<file path="config.mk">
export PLATFORM = ihp-sg13g2
export DESIGN_NAME = rv32_writeback_flat
export DESIGN_NICKNAME = d
export VERILOG_FILES = /design/src/rtl/rv32_writeback_if.sv /design/src/rtl/rv32_writeback.sv /design/src/flat_wrapper.sv
export SDC_FILE = /design/constraint.sdc
export NUM_CORES = 1
export LEC_CHECK = 0
export BUFFER_PORTS_ARGS = -buffer_cell sg13g2_buf_4
export CAP_MARGIN = 30
export CORE_ASPECT_RATIO = 1.1
export CORE_MARGIN = 20
export CORE_UTILIZATION = 49
export DETAILED_ROUTE_END_ITERATION = 12
export PLACE_DENSITY = 0.82
export SLEW_MARGIN = 0
export SYNTH_ARGS = -nofsm -noshare
export SYNTH_HDL_FRONTEND = slang
export SYNTH_SLANG_ARGS = --single-unit
</file>
<file path="constraint.sdc">
create_clock -name clk -period 1.22 [get_ports clk]
set_input_delay 0.122 -clock clk [delete_from_list [all_inputs] [get_ports clk]]
set_output_delay 0.122 -clock clk [all_outputs]
set_load 0.05 [all_outputs]
</file>
<file path="src/rtl/rv32_writeback_if.sv">
// Writeback stage bus: issue handshake, load-data return, register-file write port and forwarding.
// The master side is the pipeline/memory driving the stage; the slave side is rv32_writeback.
interface rv32_writeback_if;
    logic        in_valid;
    logic        in_ready;
    logic [4:0]  in_rd;
    logic        in_is_load;
    logic [2:0]  in_funct3;
    logic [1:0]  in_addr_lo;
    logic [31:0] in_result;
    logic        mem_rvalid;
    logic [31:0] mem_rdata;
    logic [4:0]  rf_write_add;
    logic [31:0] rf_write_data;
    logic        fwd_valid;
    logic [31:0] retire_count;

    modport master (
        output in_valid, in_rd, in_is_load, in_funct3, in_addr_lo, in_result,
               mem_rvalid, mem_rdata,
        input  in_ready, rf_write_add, rf_write_data, fwd_valid, retire_count
    );

    modport slave (
        input  in_valid, in_rd, in_is_load, in_funct3, in_addr_lo, in_result,
               mem_rvalid, mem_rdata,
        output in_ready, rf_write_add, rf_write_data, fwd_valid, retire_count
    );
endinterface

</file>
<file path="src/rtl/rv32_writeback.sv">
// RV32I writeback stage: retires ALU results and aligned/extended loads onto the register-file write port.
// Optional retired-instruction counter enabled by defining WB_RETIRE_CNT_EN.
module rv32_writeback (
    input  logic             clk,
    input  logic             reset,
    rv32_writeback_if.slave  wb
);
    typedef enum logic {IDLE, LOAD_WAIT} state_t;

    state_t      state_q, state_d;
    logic [4:0]  ld_rd_q;
    logic [2:0]  ld_f3_q;
    logic [1:0]  ld_lo_q;
    logic        accept;
    logic        wr_en;
    logic [4:0]  wr_rd;
    logic [31:0] wr_data;
    logic [7:0]  byte_lane;
    logic [15:0] half_lane;
    logic [31:0] ld_ext;

    assign accept = wb.in_valid && (state_q == IDLE);

    always_ff @(posedge clk) begin
        if (reset) state_q <= IDLE;
        else       state_q <= state_d;
    end

    always_comb begin
        state_d = state_q;
        case (state_q)
            IDLE:      if (accept && wb.in_is_load) state_d = LOAD_WAIT;
            LOAD_WAIT: if (wb.mem_rvalid)           state_d = IDLE;
            default:   state_d = IDLE;
        endcase
    end

    always_comb begin
        wb.in_ready = 1'b0;
        wr_en       = 1'b0;
        wr_rd       = 5'd0;
        wr_data     = 32'd0;
        case (state_q)
            IDLE: begin
                wb.in_ready = 1'b1;
                if (accept && !wb.in_is_load) begin
                    wr_en   = 1'b1;
                    wr_rd   = wb.in_rd;
                    wr_data = wb.in_result;
                end
            end
            LOAD_WAIT: begin
                if (wb.mem_rvalid) begin
                    wr_en   = 1'b1;
                    wr_rd   = ld_rd_q;
                    wr_data = ld_ext;
                end
            end
            default: ;
        endcase
    end

    always_ff @(posedge clk) begin
        if (reset) begin
            ld_rd_q <= 5'd0;
            ld_f3_q <= 3'd0;
            ld_lo_q <= 2'd0;
        end else if (accept && wb.in_is_load) begin
            ld_rd_q <= wb.in_rd;
            ld_f3_q <= wb.in_funct3;
            ld_lo_q <= wb.in_addr_lo;
        end
    end

    // Little-endian lane select; halfword ignores addr bit 0 (misaligned halves are not split).
    always_comb begin
        case (ld_lo_q)
            2'd0:    byte_lane = wb.mem_rdata[7:0];
            2'd1:    byte_lane = wb.mem_rdata[15:8];
            2'd2:    byte_lane = wb.mem_rdata[23:16];
            default: byte_lane = wb.mem_rdata[31:24];
        endcase
        half_lane = ld_lo_q[1] ? wb.mem_rdata[31:16] : wb.mem_rdata[15:0];
        case (ld_f3_q)
            3'b000:  ld_ext = {{24{byte_lane[7]}}, byte_lane};
            3'b001:  ld_ext = {{16{half_lane[15]}}, half_lane};
            3'b100:  ld_ext = {24'd0, byte_lane};
            3'b101:  ld_ext = {16'd0, half_lane};
            default: ld_ext = wb.mem_rdata;
        endcase
    end

    // The register file writes every cycle, so x0 and idle cycles must present a zero write.
    always_ff @(posedge clk) begin
        if (reset) begin
            wb.rf_write_add  <= 5'd0;
            wb.rf_write_data <= 32'd0;
            wb.fwd_valid     <= 1'b0;
        end else if (wr_en && (wr_rd != 5'd0)) begin
            wb.rf_write_add  <= wr_rd;
            wb.rf_write_data <= wr_data;
            wb.fwd_valid     <= 1'b1;
        end else begin
            wb.rf_write_add  <= 5'd0;
            wb.rf_write_data <= 32'd0;
            wb.fwd_valid     <= 1'b0;
        end
    end

`ifdef WB_RETIRE_CNT_EN
    logic [31:0] retire_cnt_q;

    always_ff @(posedge clk) begin
        if (reset)      retire_cnt_q <= 32'd0;
        else if (wr_en) retire_cnt_q <= retire_cnt_q + 32'd1;
    end

    assign wb.retire_count = retire_cnt_q;
`else
    assign wb.retire_count = 32'd0;
`endif

endmodule

</file>
<file path="src/flat_wrapper.sv">
// flat-port wrapper written by rule: the top's interface ports become plain ports
module rv32_writeback_flat 
  (clk, reset, wb_in_valid, wb_in_rd, wb_in_is_load, wb_in_funct3, wb_in_addr_lo, wb_in_result, wb_mem_rvalid, wb_mem_rdata, wb_in_ready, wb_rf_write_add, wb_rf_write_data, wb_fwd_valid, wb_retire_count);
  rv32_writeback_if wb_i ();
  input  logic clk;
  input  logic reset;
  input wire logic [$bits(wb_i.in_valid)-1:0] wb_in_valid;
  input wire logic [$bits(wb_i.in_rd)-1:0] wb_in_rd;
  input wire logic [$bits(wb_i.in_is_load)-1:0] wb_in_is_load;
  input wire logic [$bits(wb_i.in_funct3)-1:0] wb_in_funct3;
  input wire logic [$bits(wb_i.in_addr_lo)-1:0] wb_in_addr_lo;
  input wire logic [$bits(wb_i.in_result)-1:0] wb_in_result;
  input wire logic [$bits(wb_i.mem_rvalid)-1:0] wb_mem_rvalid;
  input wire logic [$bits(wb_i.mem_rdata)-1:0] wb_mem_rdata;
  output wire logic [$bits(wb_i.in_ready)-1:0] wb_in_ready;
  output wire logic [$bits(wb_i.rf_write_add)-1:0] wb_rf_write_add;
  output wire logic [$bits(wb_i.rf_write_data)-1:0] wb_rf_write_data;
  output wire logic [$bits(wb_i.fwd_valid)-1:0] wb_fwd_valid;
  output wire logic [$bits(wb_i.retire_count)-1:0] wb_retire_count;
  assign wb_i.in_valid = wb_in_valid;
  assign wb_i.in_rd = wb_in_rd;
  assign wb_i.in_is_load = wb_in_is_load;
  assign wb_i.in_funct3 = wb_in_funct3;
  assign wb_i.in_addr_lo = wb_in_addr_lo;
  assign wb_i.in_result = wb_in_result;
  assign wb_i.mem_rvalid = wb_mem_rvalid;
  assign wb_i.mem_rdata = wb_mem_rdata;
  assign wb_in_ready = wb_i.in_ready;
  assign wb_rf_write_add = wb_i.rf_write_add;
  assign wb_rf_write_data = wb_i.rf_write_data;
  assign wb_fwd_valid = wb_i.fwd_valid;
  assign wb_retire_count = wb_i.retire_count;
  rv32_writeback u_core (.clk(clk), .reset(reset), .wb(wb_i));
endmodule
</file>
# Word level (Yosys, flattened, before mapping)
# Cells that the tools add are included.
# classes
n_addsub,0
div_mod_pow,0
n_eq_ne,5
muxes,17
n_shift,0
n_bitwise,2
n_mul,0
order_cmp,0
n_reduce_logical,9
# ops
cell,n
$pmux W32 S4,1
$mux W32,2
$pmux W32 S2,1
$pmux W8 S3,1
$mux W16,1
$mux W5,2
$pmux W5 S2,1
$eq A3 B3 Y1 const B,2
$mux W1,6
$reduce_bool A5 Y1,1
$logic_and A1 B1 Y1,4
$pmux W1 S2,2
$eq A3 B1 Y1 const B,1
$logic_not A3 Y1,1
$eq A2 B1 Y1 const B,1
$eq A2 B2 Y1 const B,1
$logic_not A2 Y1,1
$not A1 Y1,2
$reduce_or A2 Y1,1
$logic_not A1 Y1,1
# word_totals
latchBits,0
regBits,49
inputBits,79
ram_bits,0
memories,0
out_inout_bits,71
word_cells,40
mem_bits_ro,0

# Logic depth before layout (Yosys ltp)
# Gate-level depths: netlist of the first run.
# logic_depth
ltp_word,9
depth_mapped,8
depth_no_buf,5

# Least setup slack after synthesis of the first run
# No wires, ideal clock.
# synth_path
path_kind,register to register
start,reg u_core.ld_lo_q[0]
end,"reg, netlist name u_core.wb.rf_write_data[14]"
path_buffers,2
setup_ps,124
stages_incl_launch_ff,8
arrival_ps,946
required_ps,1096
period_less_slack_ps,1070
setup_slack_ps,150
path_cell_list,dfrbpq_1 > buf_8 > mux2_1 > nand4_1 > a21oi_2 > buf_8 > o21ai_1 > a21oi_1
# synth_between
elab_chain_len,5
word_cells_on_any_way,7
cone_classes,eq/ne (2); mux (4); reduce/logical (1)
# synth_rtl
item,line_no,text
"start, declared",rv32_writeback.sv:13,logic [1:0] ld_lo_q;
"start signal, assigned",rv32_writeback.sv:71,ld_lo_q <= wb.in_addr_lo;
"$eq A2 B2 Y1, or another cell as far along",rv32_writeback.sv:77,case (ld_lo_q)
$pmux W8 S3 *,rv32_writeback.sv:77,
$pmux W32 S4 *,rv32_writeback.sv:84,case (ld_f3_q)
$mux W32 *,rv32_writeback.sv:53,if (wb.mem_rvalid) begin
$pmux W32 S2 *,rv32_writeback.sv:43,case (state_q)
# Mark *: on every way between the ends. The rest lies on a longest branch, timed or not.
# A chain may end at the register's enable or synchronous reset.

# Worst setup path in the final report of the first run
# layout_path
start,reg u_core.ld_lo_q[0]
end,"reg, netlist name u_core.wb.rf_write_data[27]"
# layout_between
elab_chain_len,5
word_cells_on_any_way,7
cone_classes,eq/ne (2); mux (4); reduce/logical (1)
# layout_rtl
item,line_no
"$eq A2 B2 Y1, or another cell as far along",rv32_writeback.sv:77
$pmux W8 S3 *,rv32_writeback.sv:77
$pmux W32 S4 *,rv32_writeback.sv:84
$mux W32 *,rv32_writeback.sv:53
$pmux W32 S2 *,rv32_writeback.sv:43
# Marked as above.

==> results.yml, run 1 <==
outcome:
  status: "finished clean"
clocking:
  root_buffer: "buf_4"
  htree_num_levels: 3
  clock_path_buffers: 2
  clock_sinks: 49
  path_clk_slew_ns: 0.05
  numCtsBuffers: 9
  cts_tree: "done"
  clk_latency_ns: 0.23
sta:
  finalMaxSlewViolations: 0
  layout_worst_path_cycle_share_pct: 94.5
  fanout_violations: 0
  hold_viol: 0
  hold_slack_ns: 0.0338
  tightest_slew_ns: 0.225
  period_needed_ns: 1.15
  fin_setup_tns_ns: 0
  setup_viol: 0
  skew_ns: 0.00523
  max_freq_mhz: 867
  slew_headroom_pct: 91.0
yosys:
  netlist_top_cells_area: "dfrbpq_1, o21ai_1, nand2_1, a21oi_1, buf_1"
  synth_area_um2: 5330
  syn_avg_cell_area_um2: 14.0
  synth_seq_cells: 49
  ys.flop_type: "dfrbpq_1"
  yosys.area.top_type: "dfrbpq_1"
  synthCells: 382
  yosysMostFrequentCell: "nand2_1"
  synth_cell_type_count: 30
  synth_commonest_cells: "nand2_1, o21ai_1, buf_1, dfrbpq_1, a21oi_1"
  synth_warnings: 1
  yosysTopAreaCellShare_pct: 45.0
  synth.yosys.seq_area_share_pct: 45.0
drt:
  wl_per_cell_um: 24.7
  wirelength_mm: 14.4
  drt_iter0_markers: 222
  via_per_inst: 5.25
  ant_nets: 0
  drc: 0
  num_vias: 3063
  drt_first_pass_iters: 4
cells_and_area:
  fillers: 506
  layout-drive-gt1-share_pct: 25.7
  diodes: 0
  fin_cells: 583
  syn2layout_area_growth_pct: 45.2
  nets: 657
  fin_area_um2: 7740
min_path:
  hp-start: "reset"
  min_path_type: "in -> reg"
global_routing:
  gr-usage-metal4_pct: 0.321
  use_metal2_pct: 25.2
  grt_start_max_net_pins: 9
  grt_pass1_wl_mm: 21.0
  grt-ovfl-total: 0
  grt_pass1_vias: 3074
  grt_usage_pct: 9.26
  metal3_usage_pct: 13.2
  antenna_found_initial: 0
  busiest_layer: "Metal2"
setup_path:
  startpoint: "u_core.ld_lo_q[0]"
  cp.required_ns: 1.33
  r2r_slack_ns: 0.07
  endpoint: "u_core.wb.rf_write_data[27]"
  worst_r2r_path_depth: 6
  reg2reg_from: "u_core.ld_lo_q[0]"
  arrival_ns: 1.26
  r2r_end: "u_core.wb.rf_write_data[27]"
  end_kind: "flop"
  critPathMaxFanout: 8
  path_class: "reg -> reg"
  crit_path_start_kind: "flop"
place:
  dpl.hpwl_mm: 12.4
  dp.cells: 563
  place.gp.congestion: 0.589
  dpl_cell_area_um2: 7510
  io_buffers: 117
floorplanning:
  fp-row-count: 28
  core_area_um2: 10500
  die_area_um2: 20800
  initial_core_util_pct: 51.0
  ioPinCount: 150
  fp.dieW_um: 139
  die_y_um: 149
  num_tap_cells: 0
power_and_ir_drop:
  sequentialPowerShare_pct: 62.6
  p_sw_mw: 0.792
  p_comb_share_pct: 19.0
  leakagePower_nw: 224
  p_clk_share_pct: 18.4
  powerDensity_nw_per_um2: 464
  irDropWorstVdd_mv: 7.91
  swShare_pct: 22.1
  intPower_mw: 2.80
job:
  drv_cap: 0
## cells in the final DEF (no fill, tap or decap), drive strengths merged, types with 5 or more instances in the layout
cell type,Yosys,layout
a21oi,44,44
a22oi,20,20
buf,61,176
dfrbpq,49,49
inv,22,29
mux2,5,5
nand2,63,63
nand2b,13,13
nand3,13,13
nor2,5,5
nor2b,8,8
nor3,5,5
o21ai,59,59
tiehi,1,49
tielo,1,32
## final cells by class
cell class	instances	area (um2)	share of cell area [%]
Clock buffer	9	131	1.69
Timing Repair Buffer	167	2190	28.2
Clock inverter	7	38.1	0.492
Multi-Input combinational cell	248	2270	29.3
Sequential cell	49	2400	31.0
Tie cell	81	588	7.59
Inverter	22	127	1.64
## worst max-delay path, cell delays in order, from the launching register on
cell and delay [ns]:
dfrbpq_1 0.22, mux2_1 0.16, nand4_1 0.14, a21oi_2 0.16, buf_2 0.16, o21ai_1 0.10, a21oi_1 0.08
## power by group through the flow
stage	registers (mW)	clock network, mW	logic, mW
final	2.25	0.660	0.684
after floorplan	2.33	0	0.358
after global placement	2.28	0	0.647
after global routing	2.25	0.743	0.732
after CTS	2.25	0.687	0.661
after detailed placement	2.28	0	0.658
## how the worst min path moves through the flow
stage / to / slack, ns / cells after the start
after floorplan: u_core.wb.rf_write_data[10] / 0.22 / 2
after global placement: u_core.ld_f3_q[1] / 0.28 / 2
after detailed placement: u_core.ld_f3_q[0] / 0.28 / 2
after CTS: u_core.ld_f3_q[0] / 0.02 / 2
after global routing: u_core.ld_f3_q[0] / 0.008 / 2
final: u_core.ld_f3_q[0] / 0.03 / 2
## through the flow
stage	total power, mW	worst slack [ns]	util (%)
global placement	2.92	0.0695	71.7
global route	3.72	-0.00742	74.0
detailed placement	2.94	-0.0176	71.7
floorplan	2.69	0.150	-
finish	3.59	0.0666	74.0
CTS	3.59	0.0164	73.4
## flip-flops by register name, indices dropped and copies added, names as in the netlist
signal	count
u_core.wb.rf_write_add	5
u_core.ld_rd_q	5
u_core.ld_f3_q	3
u_core.wb.rf_write_data	32
u_core.state_q	1
u_core.ld_lo_q	2
u_core.wb.fwd_valid	1
## per-layer routing
layer	wire length (um)	part of all wire (%)	vias to the layer above
Metal5	0	0	-
Metal4	857	5.9	0
Metal3	5890	41	130
Metal2	7660	53	1318
Metal1	-	-	1615
## cells by family (layout without fill, tap and decap cells)
kind of cell / count (synthesis) / after routing / synth area share (%)
flops: 49 / 49 / 45.0
buf+inv: 83 / 205 / 12.5
other cells: 2 / 81 / 0.272
mux: 5 / 5 / 1.70
compound gates: 126 / 126 / 22.5
simple gates: 117 / 117 / 18.0
## what timing repair did
item | in CTS | in global routing
hold buffers | 0 | 0
gates resized for setup | 2 | 8
pin swaps | 0 | 4
endpoints found under the setup margin | 12 | 29
setup buffers | 0 | 4
cloned | 0 | 0
No activity file was read; power rests on OpenSTA's default activity.
==> run 2: changes to the inputs <==
--- a/config.mk
+++ b/config.mk
@@ -12,6 +12,7 @@
 export CORE_UTILIZATION = 49
 export DETAILED_ROUTE_END_ITERATION = 12
 export PLACE_DENSITY = 0.82
+export RECOVER_POWER = 100
 export SLEW_MARGIN = 0
 export SYNTH_ARGS = -nofsm -noshare
 export SYNTH_HDL_FRONTEND = slang
==> run 2 against run 1 <==
Final area down 3.7%. Routed wire length hardly changed. Clock-buffer cell count stayed put. Global-route usage unchanged. Sequential share of layout area grew 1.2 points.
==> results.yml, run 2 (synthesis results as in run 1) <==
outcome:
  status: "finished clean"
sta:
  tightest_slew_ns: 0.250
  period_needed_ns: 1.15
  max_freq_mhz: 871
  finalMaxSlewViolations: 0
  hold_viol: 0
  fin_ws_ns: 0.0722
  layout_worst_path_cycle_share_pct: 94.1
  slew_headroom_pct: 90.0
  skew_ns: 0.00494
  setup_viol: 0
  fanout_violations: 0
drt:
  num_vias: 3062
  wirelength_mm: 14.4
  drt_iter0_markers: 216
  via_per_inst: 5.25
  ant_nets: 0
  drc: 0
  drt_first_pass_iters: 4
  wl_per_cell_um: 24.7
cells_and_area:
  fillers: 537
  top_register: "u_core.wb.rf_write_data"
  final_cell_mix: "buf_4, buf_1, nand2_1"
  syn2layout_area_growth_pct: 39.9
  diodes: 0
  nets: 657
  layout-drive-gt1-share_pct: 19.0
  largest_reg_flops: 32
  top_regs: "u_core.wb.rf_write_data: 32 flops, u_core.ld_rd_q: 5 flops, u_core.wb.rf_write_add: 5 flops"
  mostFrequentLayoutCell: "buf_4"
global_routing:
  grt_usage_pct: 9.26
  grt-ovfl-total: 0
  grt_start_max_net_pins: 9
  grt_pass1_vias: 3074
  antenna_found_initial: 0
  grt_pass1_wl_mm: 21.0
clocking:
  numCtsBuffers: 9
  cts_tree: "done"
  htree_num_levels: 3
  clk_latency_ns: 0.24
  root_buffer: "buf_4"
  clock_sinks: 49
  clock_path_buffers: 2
  cts_hold_buf: 0
  path_clk_slew_ns: 0.05
min_path:
  hold_end: "u_core.ld_f3_q[0]"
  min_path_cells: 2
  min_path_type: "in -> reg"
  hp-start: "reset"
power_and_ir_drop:
  irDropWorstVdd_mv: 5.71
  total_power_mw: 3.57
  leakagePower_nw: 230
  powerDensity_nw_per_um2: 479
floorplanning:
  ioPinCount: 150
  fp.dieW_um: 139
  core_area_um2: 10500
  die_area_um2: 20800
  num_tap_cells: 0
  fp-row-count: 28
  initial_core_util_pct: 51.0
  die_y_um: 149
job:
  drv_cap: 0
place:
  io_buffers: 117
  dpl.hpwl_mm: 12.4
  place.gp.congestion: 0.589
  dp_slack_ns: -0.0176
setup_path:
  r2r_slack_ns: 0.07
  critPathMaxFanout: 8
  path_class: "reg -> reg"
  worst_r2r_path_depth: 6
  r2r_end: "u_core.wb.rf_write_data[27]"
  cp.required_ns: 1.34
  arrival_ns: 1.27
  startpoint: "u_core.ld_lo_q[0]"
  crit_path_start_kind: "flop"
  reg2reg_from: "u_core.ld_lo_q[0]"
  end_kind: "flop"
run 2: cell types whose count changed in the layout (fill, tap and decap cells not counted):
cell / delta
buf_1: +39
buf_4: -39
run 2: critical path, stage by stage, from the launching register on:
cell and delay, ns:
dfrbpq_1 0.23, mux2_1 0.16, nand4_1 0.13, a21oi_2 0.16, buf_2 0.16, o21ai_1 0.10
a21oi_1 0.08
run 2: how the worst max path moves through the flow:
stage / endpoint / slack [ns] / depth (start not counted)
6_report: u_core.wb.rf_write_data[27] / 0.07 / 6
3_5_place_dp: u_core.wb.rf_write_data[27] / -0.02 / 6
3_3_place_gp: u_core.wb.rf_write_data[25] / 0.07 / 8
2_1_floorplan: u_core.wb.rf_write_data[14] / 0.15 / 7
4_1_cts: u_core.wb.rf_write_data[29] / 0.02 / 6
5_1_grt: u_core.wb.rf_write_data[16] / -0.007 / 8
run 2: area by class of cell:
class / count / area (um2) / share of cell area, %
timing repair buffer: 167 / 1900 / 25.5
clock buffer: 9 / 131 / 1.75
tie: 81 / 588 / 7.88
clock inverter: 7 / 38.1 / 0.511
inverter: 22 / 127 / 1.70
multi-input combinational: 248 / 2270 / 30.4
sequential: 49 / 2400 / 32.2
run 2: power breakdown:
part / internal (mW) / switching, mW
registers: 2.23 / 0.0160
logic: 0.258 / 0.403
clock network: 0.289 / 0.377
run 2: repair_timing:
action | CTS | global route
resized for setup | 2 | 8
endpoints found under the setup margin | 12 | 29
pin swaps | 0 | 4
setup buffers | 0 | 4
run 2: metrics by stage:
stage / cell area [um2] / util (%) / TNS, ns / cells / hold slack, ns
global placement: 7510 / 71.7 / 0 / 563 / 0.276
global route: 7460 / 71.3 / -0.0108 / 583 / 0.00796
floorplan: 5910 / - / 0 / 461 / 0.224
finish: 7460 / 71.3 / 0 / 583 / 0.0263
detailed placement: 7510 / 71.7 / -0.0322 / 563 / 0.276
CTS: 7680 / 73.4 / 0 / 579 / 0.0182
run 2: metal layers:
| layer | vias to the layer above | GRT usage (%) | routed length, um |
|---|---|---|---|
| Metal1 | 1614 | - | - |
| Metal2 | 1311 | 25.2 | 7660 |
| Metal3 | 135 | 13.2 | 5830 |
| Metal4 | 2 | 0.321 | 891 |
| Metal5 | - | 0 | 27 |
==> run 3: changes to the inputs <==
--- a/config.mk
+++ b/config.mk
@@ -5,6 +5,7 @@
 export SDC_FILE = /design/constraint.sdc
 export NUM_CORES = 1
 export LEC_CHECK = 0
+export ABC_AREA = 1
 export BUFFER_PORTS_ARGS = -buffer_cell sg13g2_buf_4
 export CAP_MARGIN = 30
 export CORE_ASPECT_RATIO = 1.1
==> run 3 against run 2 <==
Via count is 2.9% lower. Setup slack worse by 0.017 ns. Register-to-register slack worse by 0.02 ns. Sequential cell count stayed put. Power is 3.2% higher. First-iteration DRC count is 42% lower. Final cell count is 2.2% higher. Routed wire length is 3.3% lower. Highest routed layer is now Metal4.
==> results.yml, run 3 <==
yosys:
  synth_area_um2: 5270
  ys.flop_type: "dfrbpq_1"
  synth.yosys.seq_area_share_pct: 45.5
  synth_commonest_cells: "nand2_1, dfrbpq_1, buf_1, a21oi_1, o21ai_1"
  yosys.area.top_type: "dfrbpq_1"
  netlist_top_cells_area: "dfrbpq_1, nand2_1, a21oi_1, buf_1, o21ai_1"
  yosysTopAreaCellShare_pct: 45.5
  syn_avg_cell_area_um2: 13.5
  yosysMostFrequentCell: "nand2_1"
  synth_seq_cells: 49
  synthCells: 389
  synth_warnings: 1
  synth_cell_type_count: 24
place:
  dpl.hpwl_mm: 11.9
  place.gp.congestion: 0.592
  dpl_cell_area_um2: 7440
  dp_slack_ns: 0.0498
  io_buffers: 117
setup_path:
  crit_path_max_incr_delay_ns: 0.24
  critPathSlowestCell: "dfrbpq_2"
  end_kind: "flop"
  path_buf_inv: 2
  arrival_ns: 1.29
  crit_top_cell: "nand2_1"
  cp.required_ns: 1.34
  crit_family: "simple AND/OR/NAND/NOR gates"
  crit_path_start_kind: "flop"
  path_cells: "nand2_1 -> nand2_1 -> nand2_1 -> nand2_1 -> nand3_1 -> buf_4 -> buf_2 -> nand3_1 -> nand2_1 -> a21oi_2"
  critPathMaxFanout: 8
  path_class: "reg -> reg"
cells_and_area:
  utilization_pct: 72.3
  mostFrequentLayoutCell: "nand2_1"
  layout-drive-gt1-share_pct: 24.5
  syn2layout_area_growth_pct: 42.9
  fin_area_um2: 7530
  final_cell_mix: "nand2_1, buf_4, buf_1"
  top_register: "u_core.wb.rf_write_data"
  top_regs: "u_core.wb.rf_write_data: 32 flops, u_core.ld_rd_q: 5 flops, u_core.wb.rf_write_add: 5 flops"
  nets: 670
  largest_reg_flops: 32
  diodes: 0
job:
  drv_cap: 0
power_and_ir_drop:
  powerDensity_nw_per_um2: 489
  irDropWorstVdd_mv: 5.59
  leakagePower_nw: 228
clocking:
  clk_latency_ns: 0.24
  path_clk_slew_ns: 0.05
  clock_sinks: 49
  htree_num_levels: 3
  root_buffer: "buf_4"
  numCtsBuffers: 9
  cts_tree: "done"
  clock_path_buffers: 2
global_routing:
  grt_start_max_net_pins: 9
  grt_pass1_wl_mm: 20.9
  grt-ovfl-total: 0
  grt_pass1_vias: 3103
  grt_usage_pct: 9.29
  antenna_found_initial: 0
floorplanning:
  initial_core_util_pct: 50.6
  core_area_um2: 10400
  die_area_um2: 20700
  die_y_um: 149
  fp.dieW_um: 139
  fp-row-count: 28
  num_tap_cells: 0
  ioPinCount: 150
sta:
  hold_slack_ns: 0.0459
  skew_ns: 0.00531
  finalMaxSlewViolations: 0
  fin_setup_tns_ns: 0
  layout_worst_path_cycle_share_pct: 95.5
  max_freq_mhz: 858
  period_needed_ns: 1.16
  hold_viol: 0
  fanout_violations: 0
  setup_viol: 0
  rsz0062_at_grt: "yes"
  fin_ws_ns: 0.0551
  slew_headroom_pct: 90.3
  tightest_slew_ns: 0.242
drt:
  num_vias: 2972
  wirelength_mm: 13.9
  drt_first_pass_iters: 4
  wl_per_cell_um: 23.4
  drt_iter0_markers: 126
  drc: 0
  via_per_inst: 4.99
  ant_nets: 0
min_path:
  min_path_type: "in -> reg"
outcome:
  status: "finished clean"
[run 3: worst min-delay path, stage by stage]
cell     delay, ns
buf_4         0.06
inv_1         0.03
a21oi_1       0.05
[run 3: layout make-up]
cell class                 instances  area (um2)
sequential                        49        2410
clock buffer                       9         131
inverter                          27         160
multi-input combinational        258        2310
tie                               81         588
timing repair buffer             165        1900
fill                             510        2880
clock inverter                     7        38.1
[run 3: kinds of logic after synthesis]
kind of cell	synth area share (%)
other cells	0.275
flops	45.5
simple gates	25.1
buf+inv	11.4
mux	0.689
compound gates	16.7
xor+xnor	0.275
[run 3: metrics by stage]
step                power [mW]  cells
finish                    3.69    596
global placement          3.02    572
global route              3.82    596
detailed placement        3.03    572
floorplan                 2.76    468
CTS                       3.67    589
[run 3: what timing repair did]
item | 4_1_cts | 5_1_grt
hold buffers | 1 | 0
setup buffers | 0 | 7
endpoints found under the setup margin | 0 | 33
resized for setup | 0 | 28
endpoints found under the hold margin | 1 | 0
[run 3: report_power, final]
group / switching, mW / internal, mW / total [mW]
clock: 0.364 / 0.289 / 0.653
sequential: 0.0204 / 2.24 / 2.26
combinational: 0.471 / 0.301 / 0.772
total: 0.855 / 2.83 / 3.69
[run 3: worst paths after layout]
| path | startpoint | end | slack [ns] | depth (start not counted) |
|---|---|---|---|---|
| min reg2reg | u_core.state_q | u_core.state_q | 0.32 | 2 |
| min | wb_in_funct3[0] | u_core.ld_f3_q[0] | 0.05 | 3 |
| max | u_core.ld_lo_q[1] | u_core.wb.rf_write_data[25] | 0.06 | 10 |
| max reg2reg | u_core.ld_lo_q[1] | u_core.wb.rf_write_data[25] | 0.06 | 10 |
[run 3: metal layers]
layer / GRT usage, % / routed length, um / vias up
Metal4: 0 / 271 / 0
Metal3: 14.4 / 6020 / 55
Metal5: 0 / 0 / -
Metal1: - / - / 1598
Metal2: 24.1 / 7640 / 1319
